File: config.mk
export PLATFORM = asap7
export DESIGN_NAME = apb_timer_ctrl
export DESIGN_NICKNAME = d
export VERILOG_FILES = /design/src/rtl/apb_timer_ctrl_pkg.sv /design/src/rtl/apb_timer_ctrl.sv
export SDC_FILE = /design/constraint.sdc
export NUM_CORES = 1
export LEC_CHECK = 0
export BUFFER_PORTS_ARGS = -buffer_cell BUFx2_ASAP7_75t_R
export CORE_MARGIN = 1
export CORE_UTILIZATION = 40
export CORNER = BC
export CTS_BUF_LIST = BUFx2_ASAP7_75t_R BUFx4_ASAP7_75t_R BUFx8_ASAP7_75t_R
export CTS_CLUSTER_SIZE = 40
export DETAILED_ROUTE_END_ITERATION = 16
export PLACE_DENSITY = 0.84
export REMOVE_ABC_BUFFERS = 1
export SLEW_MARGIN = 0
export SYNTH_ARGS = -nofsm -noshare
export SYNTH_HDL_FRONTEND = slang
export SYNTH_SLANG_ARGS = --single-unit
File: constraint.sdc
# times in ps, capacitances in fF
create_clock -name clk -period 170 [get_ports clk]
set_input_delay 17 -clock clk [delete_from_list [all_inputs] [get_ports clk]]
set_output_delay 17 -clock clk [all_outputs]
set_load 2 [all_outputs]
File: src/rtl/apb_timer_ctrl_pkg.sv
// Shared definitions for the APB timer control slave: FSM states, register map
// and the address decode check.
package apb_timer_ctrl_pkg;

  typedef enum logic [1:0] {
    IDLE   = 2'd0,
    WAIT   = 2'd1,
    ACCESS = 2'd2
  } state_e;

  localparam logic [11:0] ADDR_TCR   = 12'h000;
  localparam logic [11:0] ADDR_TDR0  = 12'h004;
  localparam logic [11:0] ADDR_TDR1  = 12'h008;
  localparam logic [11:0] ADDR_TCMP0 = 12'h00C;
  localparam logic [11:0] ADDR_TCMP1 = 12'h010;
  localparam logic [11:0] ADDR_TIER  = 12'h014;
  localparam logic [11:0] ADDR_TISR  = 12'h018;
  localparam logic [11:0] ADDR_THCSR = 12'h01C;
  localparam logic [11:0] ADDR_MAX   = 12'h01C;

  // Word-aligned addresses up to the last register are legal.
  function automatic logic addr_decode_err(input logic [11:0] addr);
    return (addr[1:0] != 2'b00) || (addr > ADDR_MAX);
  endfunction

endpackage

File: src/rtl/apb_timer_ctrl.sv
// APB slave front end for the timer register file: latches the setup phase,
// inserts WAIT_CYCLES wait states and issues one-cycle register commits.
module apb_timer_ctrl
  import apb_timer_ctrl_pkg::*;
#(
  parameter int WAIT_CYCLES = 0
) (
  input  logic        clk,
  input  logic        rst_n,
  input  logic        psel,
  input  logic        penable,
  input  logic        pwrite,
  input  logic [11:0] paddr,
  input  logic [31:0] pwdata,
  input  logic [3:0]  pstrb,
  output logic        pready,
  output logic [31:0] prdata,
  output logic        pslverr,
  output logic [11:0] reg_addr,
  output logic [31:0] reg_wdata,
  output logic [3:0]  reg_strb,
  output logic        reg_wr_en,
  output logic        reg_rd_en,
  input  logic [31:0] reg_rdata,
  input  logic        reg_err
);

  localparam logic [3:0] WAIT_LOAD = (WAIT_CYCLES > 0) ? 4'(WAIT_CYCLES - 1) : 4'd0;

  state_e     state;
  logic [3:0] wait_cnt;
  logic       lat_write;
  logic       access;
  logic       decode_err;

  // Completion is decoded from the registered state and the live psel/penable
  // so pready can fall in the same cycle the master withdraws the transfer.
  always_comb begin
    access     = (state == ACCESS) && psel && penable;
    decode_err = addr_decode_err(reg_addr);
    pready     = access;
    reg_wr_en  = access && lat_write && !decode_err && !reg_err;
    reg_rd_en  = access && !lat_write && !decode_err;
    pslverr    = access && (decode_err || (lat_write && reg_err));
    prdata     = reg_rd_en ? reg_rdata : '0;
  end

  always_ff @(posedge clk or negedge rst_n) begin
    if (!rst_n) begin
      state     <= IDLE;
      wait_cnt  <= '0;
      lat_write <= 1'b0;
      reg_addr  <= '0;
      reg_wdata <= '0;
      reg_strb  <= '0;
    end else begin
      case (state)
        IDLE: begin
          if (psel && !penable) begin
            reg_addr  <= paddr;
            reg_wdata <= pwdata;
            reg_strb  <= pstrb;
            lat_write <= pwrite;
            if (WAIT_CYCLES > 0) begin
              state    <= WAIT;
              wait_cnt <= WAIT_LOAD;
            end else begin
              state <= ACCESS;
            end
          end
        end
        WAIT: begin
          if (!psel) begin
            state <= IDLE;
          end else if (wait_cnt == 4'd0) begin
            state <= ACCESS;
          end else begin
            wait_cnt <= wait_cnt - 4'd1;
          end
        end
        ACCESS: begin
          // A back-to-back setup phase is picked up from IDLE on the next cycle.
          if (!psel || access) begin
            state <= IDLE;
          end
        end
        default: state <= IDLE;
      endcase
    end
  end

endmodule

Yosys cells after proc, flatten, opt, wreduce, memory -nomap -nowiden
Index checks and enable logic that the tools add are counted.

cells by class
  add/subtract/negate cells = 1
  mux-type cells = 6
  reduce and logical (&&, ||, !) cells = 24
  equality and inequality tests = 5
  magnitude comparators = 1
  bitwise operators = 1

operator list
  kind                 count
  $mux 32              1
  $gt 12x5->1 const B  1
  $logic_and 1x1->1    10
  $mux 2               4
  $pmux 2 s3           1
  $reduce_and 3->1     2
  $logic_not 1->1      5
  $logic_not 4->1      1
  $sub 4x1->4 const B  1
  $logic_or 1x1->1     3
  $ne 3x3->1 const B   1
  $eq 2x1->1 const B   1
  $eq 2x2->1 const B   1
  $logic_not 2->1      1
  $ne 2x1->1 const B   1
  $ne 2x2->1 const B   1
  $reduce_and 2->1     1
  $reduce_bool 2->1    1
  $not 1->1            1

word-level totals
  input bits = 86
  register bits = 55
  word-level logic and storage cells = 44
  output and inout port bits = 84

Longest topological paths before layout
Gate-level depths: netlist of the first run.

  depth after elaboration = 6
  mapped depth = 5
  depth with buffers taken out = 4

Worst setup path before layout of the first run
Ideal clock, no wire load.

  kind = reg2out
  start = register state[1]
  end = output prdata[10]
  stages on the path, launching flop included = 5
  arrival time = 142.2 ps
  path slack = 10.8 ps
  data required time = 153.0 ps
  buffers on the path = 1
  cells stage by stage = DFFASRHQNx1 INVx1 AND4x1 BUFx2 AND3x2

on the way
  longest elaborated chain between the ends = 6

ends and longest elaborated chain
  what                            line                  source
  start, declared                 apb_timer_ctrl.sv:30  state_e state;
  start signal, assigned          apb_timer_ctrl.sv:50  state <= IDLE;
  start signal, assigned          apb_timer_ctrl.sv:65  state <= WAIT;
  start signal, assigned          apb_timer_ctrl.sv:68  state <= ACCESS;
  $eq 2x2->1                      apb_timer_ctrl.sv:39  access = (state == ACCESS) && psel && penable;
  $logic_and 1x1->1 (2 in a row)  apb_timer_ctrl.sv:39
  $logic_and 1x1->1 (2 in a row)  apb_timer_ctrl.sv:43  reg_rd_en = access && !lat_write && !decode_err;
  $mux 32                         apb_timer_ctrl.sv:45  prdata = reg_rd_en ? reg_rdata : '0;
  end, declared                   apb_timer_ctrl.sv:17  output logic [31:0] prdata,

Every way passes these cells.

Worst setup path in the final report of the first run
  start = register reg_addr[10]
  end = output prdata[11]

on the way
  longest elaborated chain between the ends = 5

ends and longest elaborated chain
  what                    line                      source
  start, declared         apb_timer_ctrl.sv:19      output logic [11:0] reg_addr,
  start signal, assigned  apb_timer_ctrl.sv:60      reg_addr <= paddr;
  $gt 12x5->1             apb_timer_ctrl_pkg.sv:23  return (addr[1:0] != 2'b00) || (addr > ADDR_MAX);
  $logic_or 1x1->1        apb_timer_ctrl_pkg.sv:23
  $logic_not 1->1         apb_timer_ctrl.sv:43
  $logic_and 1x1->1       apb_timer_ctrl.sv:43
  $mux 32                 apb_timer_ctrl.sv:45

Every way passes these cells.

==> results of run 1 <==
sequential cells by signal, summed over array words and instances (netlist names):
signal	cells
lat_write	1
state	1
reg_strb	4
reg_wdata	32
reg_addr	12
cell families after synthesis:
kind of cell | synth area share
other | 0.00116
DFF | 0.504
and+or+nand+nor | 0.244
buffers and inverters | 0.134
AOI/OAI and AO/OA | 0.117
metrics by stage:
stage          TNS (ps)  total power [mW]
2_1_floorplan     -9648             0.664
3_3_place_gp      -2.71             0.830
3_5_place_dp      -3.92             0.833
4_1_cts           -1571              1.07
5_1_grt           -1926              1.11
6_report          -1732              1.07
critical path: cells and delay by family (launching register included):
family	cells	cell delay, ps
AND/OR/NAND/NOR	3	76
flip-flops	1	47
buffers and inverters	2	39
metal layers:
layer | vias up | track usage
M1 | 1409 | -
M2 | 1864 | 0.193
M3 | 292 | 0.184
M4 | 59 | 0.0403
M5 | 0 | 0.0259
M6 | 0 | 0
M7 | - | 0
what timing repair did:
action / CTS / global route
setup endpoints to repair: 35 / 38
setup buffers: 1 / 1
hold buffers: 52 / 0
endpoints found under the hold margin: 72 / 0
resized for setup: 35 / 5
gates cloned: 0 / 2
worst max path at each step:
stage,start,to
4_1_cts,reg_addr[11]$_DFFE_PN0P_,reg_wr_en
3_5_place_dp,reg_addr[9]$_DFFE_PN0P_,reg_wr_en
2_1_floorplan,state[1]$_DFFE_PN0P_,lat_write$_DFFE_PN0P_
3_3_place_gp,reg_addr[11]$_DFFE_PN0P_,reg_wr_en
6_report,reg_addr[10]$_DFFE_PN0P_,prdata[11]
5_1_grt,reg_addr[8]$_DFFE_PN0P_,prdata[3]
cell type report:
cell class                 instances  area (um2)
fill                             458        33.2
sequential                        50        19.0
timing repair buffer             237        18.4
multi-input combinational        141        13.6
inverter                          54        2.38
tie                               50        2.19
tap                               70        2.04
clock buffer                       6       0.539
clock inverter                     2       0.146
power by group:
group	internal [mW]	switching (mW)	leakage, nW
sequential	0.438	0.0248	5.70
clock	0.0730	0.139	0.468
combinational	0.196	0.200	23.0
total	0.708	0.364	29.2
Yosys cell counts:
master | n | area, um2
INVx1 | 54 | 2.36
AND4x1 | 52 | 5.31
DFFASRHQNx1 | 50 | 19.0
AO21x1 | 49 | 4.29
AND3x2 | 28 | 2.86
BUFx2 | 21 | 1.53
AND3x1 | 5 | 0.437
BUFx12f | 3 | 0.787
AND2x2 | 2 | 0.175
OR3x1 | 2 | 0.175
AND4x2 | 1 | 0.117
AOI21x1 | 1 | 0.117
BUFx3 | 1 | 0.0875
BUFx4f | 1 | 0.117
BUFx6f | 1 | 0.146
NAND2x1 | 1 | 0.0875
TIEHIx1 | 1 | 0.0437
==> results.yml, run 1 <==
floorplan:
  rows: 35
  core_um2: 91.3
  die_x_um: 11.7
  die_area_um2: 137
  start_util: 0.411
  io_pins: 170
  die_h_um: 11.7
critical_path:
  r2r_cells: 3
  start_kind: "flop"
  rr_endpoint: "reg_wdata[23]$_DFFE_PN0P_"
  crit_required_ps: 153
  crit_type: "reg2out"
  slowest_delay_ps: 47
  path_cells: "AND4x1 -> AND4x2 -> BUFx4 -> AND3x2 -> BUFx3"
  cpMaxStageDelayCell: "DFFASRHQNx1"
  cp_max_fo: 9
  rrSetupSlack_ps: 4
  critPathCaptureType: "primary output"
  worstPathArrival_ps: 205
  reg2reg_from: "state[1]$_DFFE_PN0P_"
placed_design:
  place_area_um2: 52.7
  dp_slack_ps: -3.92
  hpwl_um: 765
  routabilityCongestion: 0.533
  portBuffers: 169
  dp_cells: 546
global_route:
  grt_usage: 0.0903
  grt_overflow_total: 0
  grt_pass1_vias: 3564
  grt_max_degree: 51
  grt_pass1_wl_um: 1640
final_layout:
  final_cell_mix: "191 x BUFx2, 53 x INVx1, 51 x AND4x1"
  nets: 625
  post_route_cells_drive_above_1_share: 0.515
  fin_cells: 610
  stdcell_area_um2: 58.2
  synthToLayoutAreaGrowth_pct: 54.8
  final_common_cell: "BUFx2"
  fin_util: 0.637
  diodes: 0
power:
  power_leakage_nw: 29.2
  power.density_nw_per_um2: 18400
  irDropWorstVdd_uv: 5850
status:
  failed_checks: "negative setup slack"
  status: "complete, but fails checks"
detailed_routing:
  wl_m2_um: 349
  viasPerCell: 5.94
  dr.pass1.iters: 4
  num_vias: 3624
  drcViolationCount: 0
  wl_m4_um: 170
  wire_per_inst_um: 1.73
  drt_iter0_markers: 58
  postRouteAntennaNets: 0
  drt-total-wl_um: 1060
  route.m3.wl_um: 486
  topRoutingLayerUsed: "M5"
sta:
  fin_crit_sh: 1.31
  slew_headroom: 0.749
  hold_viol_final: 0
  max_freq_mhz: 4500
  holdWs_ps: 5.35
  worst_slack_ps: -52.1
  worstMarginPinSlew_ps: 80.3
  drv_slew: 0
  min_period_ps: 222
  setup_viol: 35
  fin_skew_ps: 4.03
  rsz0062_at_grt: "yes"
clocking:
  clock_path_buffers: 2
  cts.clk_slew.worst_paths_ps: 33
  clk_latency_ps: 41
  cts-htree-levels: 2
  cts_inserted_buffers: 5
  cts_root_buf: "BUFx2"
  cts_sinks: 50
  cts_tree: "built"
synth:
  synth_area_per_cell_um2: 0.138
  yosysSeqAreaShare: 0.504
  synth_seq_cells: 50
  syn-cell-area_um2: 37.6
  yosysWarningCount: 1
  synthCells: 273
  yosysUniqueCellTypes: 17
flow_run:
  cap_violations: 0
min_path:
  hold_class: "in2async"
Power figures use the tool's default switching activity.
==> inputs of run 2 (changes only) <==
Settings changed: CORE_MARGIN 1 to not set, REMOVE_ABC_BUFFERS 1 to not set, SLEW_MARGIN 0 to 20.
==> results.yml, run 2 (same netlist as run 1, synthesis figures left out) <==
critical_path:
  slowest_delay_ps: 48
  cp_max_fo: 6
  path_cells: "AND4x1 -> AND4x2 -> BUFx3 -> AND3x2 -> BUFx2"
  worstPathArrival_ps: 208
  crit_required_ps: 153
  start_kind: "flop"
  critPathCaptureType: "primary output"
  crit_type: "reg2out"
  cpMaxStageDelayCell: "DFFASRHQNx1"
power:
  p_seq_frac: 0.415
  intPower_mw: 0.753
  combPwrFrac: 0.356
  power.density_nw_per_um2: 19000
  power_leakage_nw: 29.8
  p_clk_frac: 0.229
  p_sw_mw: 0.361
  irDropWorstVdd_uv: 6060
  swShare: 0.324
sta:
  setup_viol: 35
  hold_viol_final: 0
  worst_slack_ps: -54.7
  tns_ps: -1811
  rsz0062_at_grt: "yes"
  drv_slew: 0
  worstMarginPinSlew_ps: 75.5
  slew_headroom: 0.764
  max_freq_mhz: 4450
  min_period_ps: 225
  fin_crit_sh: 1.32
  fin_skew_ps: 2.08
detailed_routing:
  drcViolationCount: 0
  route.m3.wl_um: 530
  drt_iter0_markers: 119
  wl_m2_um: 343
  viasPerCell: 6.12
  num_vias: 3743
  dr.pass1.iters: 4
  drt-total-wl_um: 1120
  wire_per_inst_um: 1.83
  wl_m4_um: 180
  postRouteAntennaNets: 0
clocking:
  clock_path_buffers: 2
  cts_inserted_buffers: 5
  clk_latency_ps: 39
  cts-htree-levels: 2
  cts_sinks: 50
  cts_root_buf: "BUFx2"
  cts.clk_slew.worst_paths_ps: 32
  cts_tree: "built"
status:
  status: "complete, but fails checks"
  failed_checks: "negative setup slack"
final_layout:
  nets: 627
  top_register: "reg_wdata"
  synthToLayoutAreaGrowth_pct: 56.1
  final_common_cell: "BUFx2"
  largest_reg_flops: 32
  top_regs: "reg_wdata x32, reg_addr x12, reg_strb x4"
  final_cell_mix: "196 x BUFx2, 54 x INVx1, 51 x AND4x1"
  diodes: 0
  post_route_cells_drive_above_1_share: 0.515
  fill_cells: 495
min_path:
  hold_class: "in2reg"
flow_run:
  cap_violations: 0
global_route:
  grt_usage: 0.0983
  grt_pass1_wl_um: 1770
  grt_pass1_vias: 3704
  grt_max_degree: 51
  grt_overflow_total: 0
floorplan:
  start_util: 0.411
  die_area_um2: 137
  core_um2: 91.3
  rows: 35
  die_h_um: 11.7
  die_x_um: 11.7
  io_pins: 170
placed_design:
  dp_slack_ps: -6.95
  routabilityCongestion: 0.544
  portBuffers: 169
  hpwl_um: 810
[run 2: cell types whose count changed in the layout (fill, tap and decap cells not counted), sizes merged]
cell and delta:
BUF +4, INV -2
[run 2: worst paths after layout]
check | start | to | slack [ps] | cells past startpoint
hold reg to reg | reg_wdata[23]$_DFFE_PN0P_ | reg_wdata[23]$_DFFE_PN0P_ | 48 | 2
hold / removal | pwdata[27] | reg_wdata[27]$_DFFE_PN0P_ | 6 | 4
setup reg to reg | state[1]$_DFFE_PN0P_ | reg_wdata[22]$_DFFE_PN0P_ | 4 | 5
min in group asynchronous | rst_n | reg_addr[7]$_DFFE_PN0P_ | 8 | 4
max in group asynchronous | rst_n | state[1]$_DFFE_PN0P_ | 128 | 4
setup / recovery | reg_addr[8]$_DFFE_PN0P_ | prdata[7] | -55 | 5
[run 2: layout make-up]
cell class              count  area (um2)  area share
repair buffers            239        18.6       0.318
tie cells                  50        2.19      0.0373
clock buffers               8       0.889      0.0152
well taps                  70        2.04      0.0348
multi-input cells         141        13.6       0.231
inverters                  54        2.36      0.0403
flip-flops and latches     50        19.0       0.323
[run 2: worst max-delay path, delay by kind of cell (launching register included)]
family	cells	cell delay (ps)
simple gates	3	81
flops	1	48
buf+inv	2	36
[run 2: routing by layer]
| layer | GRT usage | up-vias | share of wire |
|---|---|---|---|
| M4 | 0.0429 | 78 | 0.16 |
| M5 | 0.0298 | 0 | 0.057 |
| M6 | 0 | 0 | 0 |
| M1 | - | 1413 | - |
| M3 | 0.206 | 310 | 0.47 |
| M7 | 0 | - | 0 |
| M2 | 0.202 | 1942 | 0.31 |
[run 2: repair_timing]
| action | CTS | global route |
|---|---|---|
| cloned | 2 | 0 |
| endpoints found under the hold margin | 71 | 0 |
| hold buffers | 52 | 0 |
| pin swaps | 4 | 7 |
| setup endpoints to repair | 36 | 37 |
| setup buffers | 1 | 0 |
| gates resized for setup | 36 | 0 |
[run 2: per-stage QoR]
step	instance area (um2)	power, mW	util	instances	hold slack, ps
floorplan	39.7	0.685	-	322	0.0965
global placement	53.1	0.834	0.582	549	30.1
detailed placement	53.1	0.838	0.582	549	30.1
CTS	58.7	1.12	0.642	612	5.38
global route	58.7	1.15	0.642	612	3.53
finish	58.7	1.11	0.642	612	6.07
[run 2: power groups by stage]
stage               logic, mW  clock network (mW)  registers (mW)
floorplan               0.214                   0           0.471
global placement        0.361                   0           0.473
detailed placement      0.364                   0           0.474
CTS                     0.396               0.257           0.463
global route            0.415               0.270           0.466
finish                  0.397               0.255           0.463
==> inputs of run 3 (changes only) <==
Settings changed: PLACE_DENSITY 0.84 to 0.78.
==> results.yml, run 3 (same netlist as run 1, synthesis figures left out) <==
floorplan:
  start_util: 0.411
  core_um2: 91.3
  rows: 35
  die_h_um: 11.7
  die_area_um2: 137
  die_x_um: 11.7
  io_pins: 170
clocking:
  clock_path_buffers: 2
  cts_sinks: 50
  cts_inserted_buffers: 5
  cts_root_buf: "BUFx2"
  cts.clk_slew.worst_paths_ps: 33
  cts-htree-levels: 2
  cts_tree: "built"
  clk_latency_ps: 42
final_layout:
  largest_reg_flops: 32
  nets: 630
  fin_util: 0.645
  post_route_cells_drive_above_1_share: 0.517
  final_cell_mix: "197 x BUFx2, 54 x INVx1, 51 x AND4x1"
  top_regs: "reg_wdata x32, reg_addr x12, reg_strb x4"
  diodes: 0
  synthToLayoutAreaGrowth_pct: 56.7
  fill_cells: 499
  final_common_cell: "BUFx2"
  top_register: "reg_wdata"
  stdcell_area_um2: 58.9
critical_path:
  crit_type: "reg2out"
  worstPathArrival_ps: 202
  cp_max_fo: 6
  critPathCaptureType: "primary output"
  crit_required_ps: 153
  start_kind: "flop"
flow_run:
  cap_violations: 0
global_route:
  grt_usage: 0.0957
  grt_pass1_wl_um: 1730
  grt_overflow_total: 0
  grt_pass1_vias: 3590
  grt_max_degree: 50
placed_design:
  hpwl_um: 765
  place_area_um2: 53.0
  routabilityCongestion: 0.534
  portBuffers: 169
detailed_routing:
  drcViolationCount: 0
  dr.pass1.iters: 4
  wire_per_inst_um: 1.76
  num_vias: 3661
  viasPerCell: 5.95
  drt-total-wl_um: 1080
  drt_iter0_markers: 62
  postRouteAntennaNets: 0
power:
  combPwrFrac: 0.373
  p_sw_mw: 0.360
  p_seq_frac: 0.431
  swShare: 0.336
  p_clk_frac: 0.196
  intPower_mw: 0.713
  power_leakage_nw: 30.2
  power.density_nw_per_um2: 18200
  irDropWorstVdd_uv: 6770
sta:
  fin_crit_sh: 1.29
  hold_viol_final: 0
  min_period_ps: 219
  rsz0062_at_grt: "yes"
  slew_headroom: 0.769
  max_freq_mhz: 4560
  worstMarginPinSlew_ps: 74.0
  holdWs_ps: 2.66
  fin_skew_ps: 5.11
  setup_viol: 36
  worst_slack_ps: -49.3
  drv_slew: 0
status:
  status: "complete, but fails checks"
  failed_checks: "negative setup slack"
min_path:
  hold_class: "in2reg"
-- run 3: cell types whose count changed in the layout (fill, tap and decap cells not counted), sizes merged --
| cell | change |
|---|---|
| INV | +1 |
| BUF | +2 |
-- run 3: per-stage QoR --
stage / total power, mW / worst slack [ps] / cells / TNS, ps
5_1_grt: 1.11 / -55.9 / 615 / -1870
2_1_floorplan: 0.685 / 10.8 / 322 / 0
6_report: 1.07 / -49.3 / 615 / -1640
4_1_cts: 1.07 / -49.8 / 613 / -1654
3_3_place_gp: 0.833 / -1.43 / 548 / -1.43
3_5_place_dp: 0.836 / -3.34 / 548 / -3.34
-- run 3: path summary, 6_finish.rpt --
path / cells past startpoint / slack, ps / to / from
setup / recovery: 5 / -49 / prdata[19] / reg_addr[8]$_DFFE_PN0P_
hold reg to reg: 2 / 48 / reg_wdata[7]$_DFFE_PN0P_ / reg_wdata[7]$_DFFE_PN0P_
hold / removal: 3 / 3 / lat_write$_DFFE_PN0P_ / psel
max in group asynchronous: 4 / 128 / reg_wdata[12]$_DFFE_PN0P_ / rst_n
min in group asynchronous: 4 / 7 / reg_strb[3]$_DFFE_PN0P_ / rst_n
setup reg to reg: 6 / 4 / reg_wdata[28]$_DFFE_PN0P_ / state[1]$_DFFE_PN0P_
-- run 3: layout make-up --
type,instances,area (um2),share of cell area
clock buffer,7,0.612,0.0104
tap,70,2.04,0.0347
tie,50,2.19,0.0371
timing repair buffer,242,19.1,0.324
multi-input combinational,141,13.6,0.231
sequential,50,19.0,0.322
inverter,54,2.36,0.0401
clock inverter,1,0.0583,0.000990
-- run 3: power groups by stage --
stage               clock [mW]  combinational, mW  sequential, mW
floorplan                    0              0.214           0.471
global placement             0              0.360           0.473
detailed placement           0              0.362           0.474
CTS                      0.212              0.397           0.463
global route             0.223              0.419           0.466
finish                   0.211              0.400           0.463
-- run 3: worst max-delay path, stage by stage, from the launching register on --
cell	delay [ps]
DFFASRHQNx1	47
AND4x1	23
AND4x2	35
BUFx3	20
AND3x2	20
BUFx2	15
-- run 3: repair_timing --
action | CTS | global route
pin swaps | 5 | 4
setup endpoints to repair | 36 | 53
setup buffers | 2 | 3
hold buffers | 52 | 0
gates cloned | 3 | 0
gates resized for setup | 39 | 4
endpoints found under the hold margin | 71 | 0
-- run 3: per-layer routing --
layer  part of all wire  global-route usage  wire, um
M7                    0                   0         0
M6                    0                   0         0
M5                0.059              0.0304        64
M4                 0.17              0.0456       186
M3                 0.44               0.186       474
M2                 0.33               0.209       357
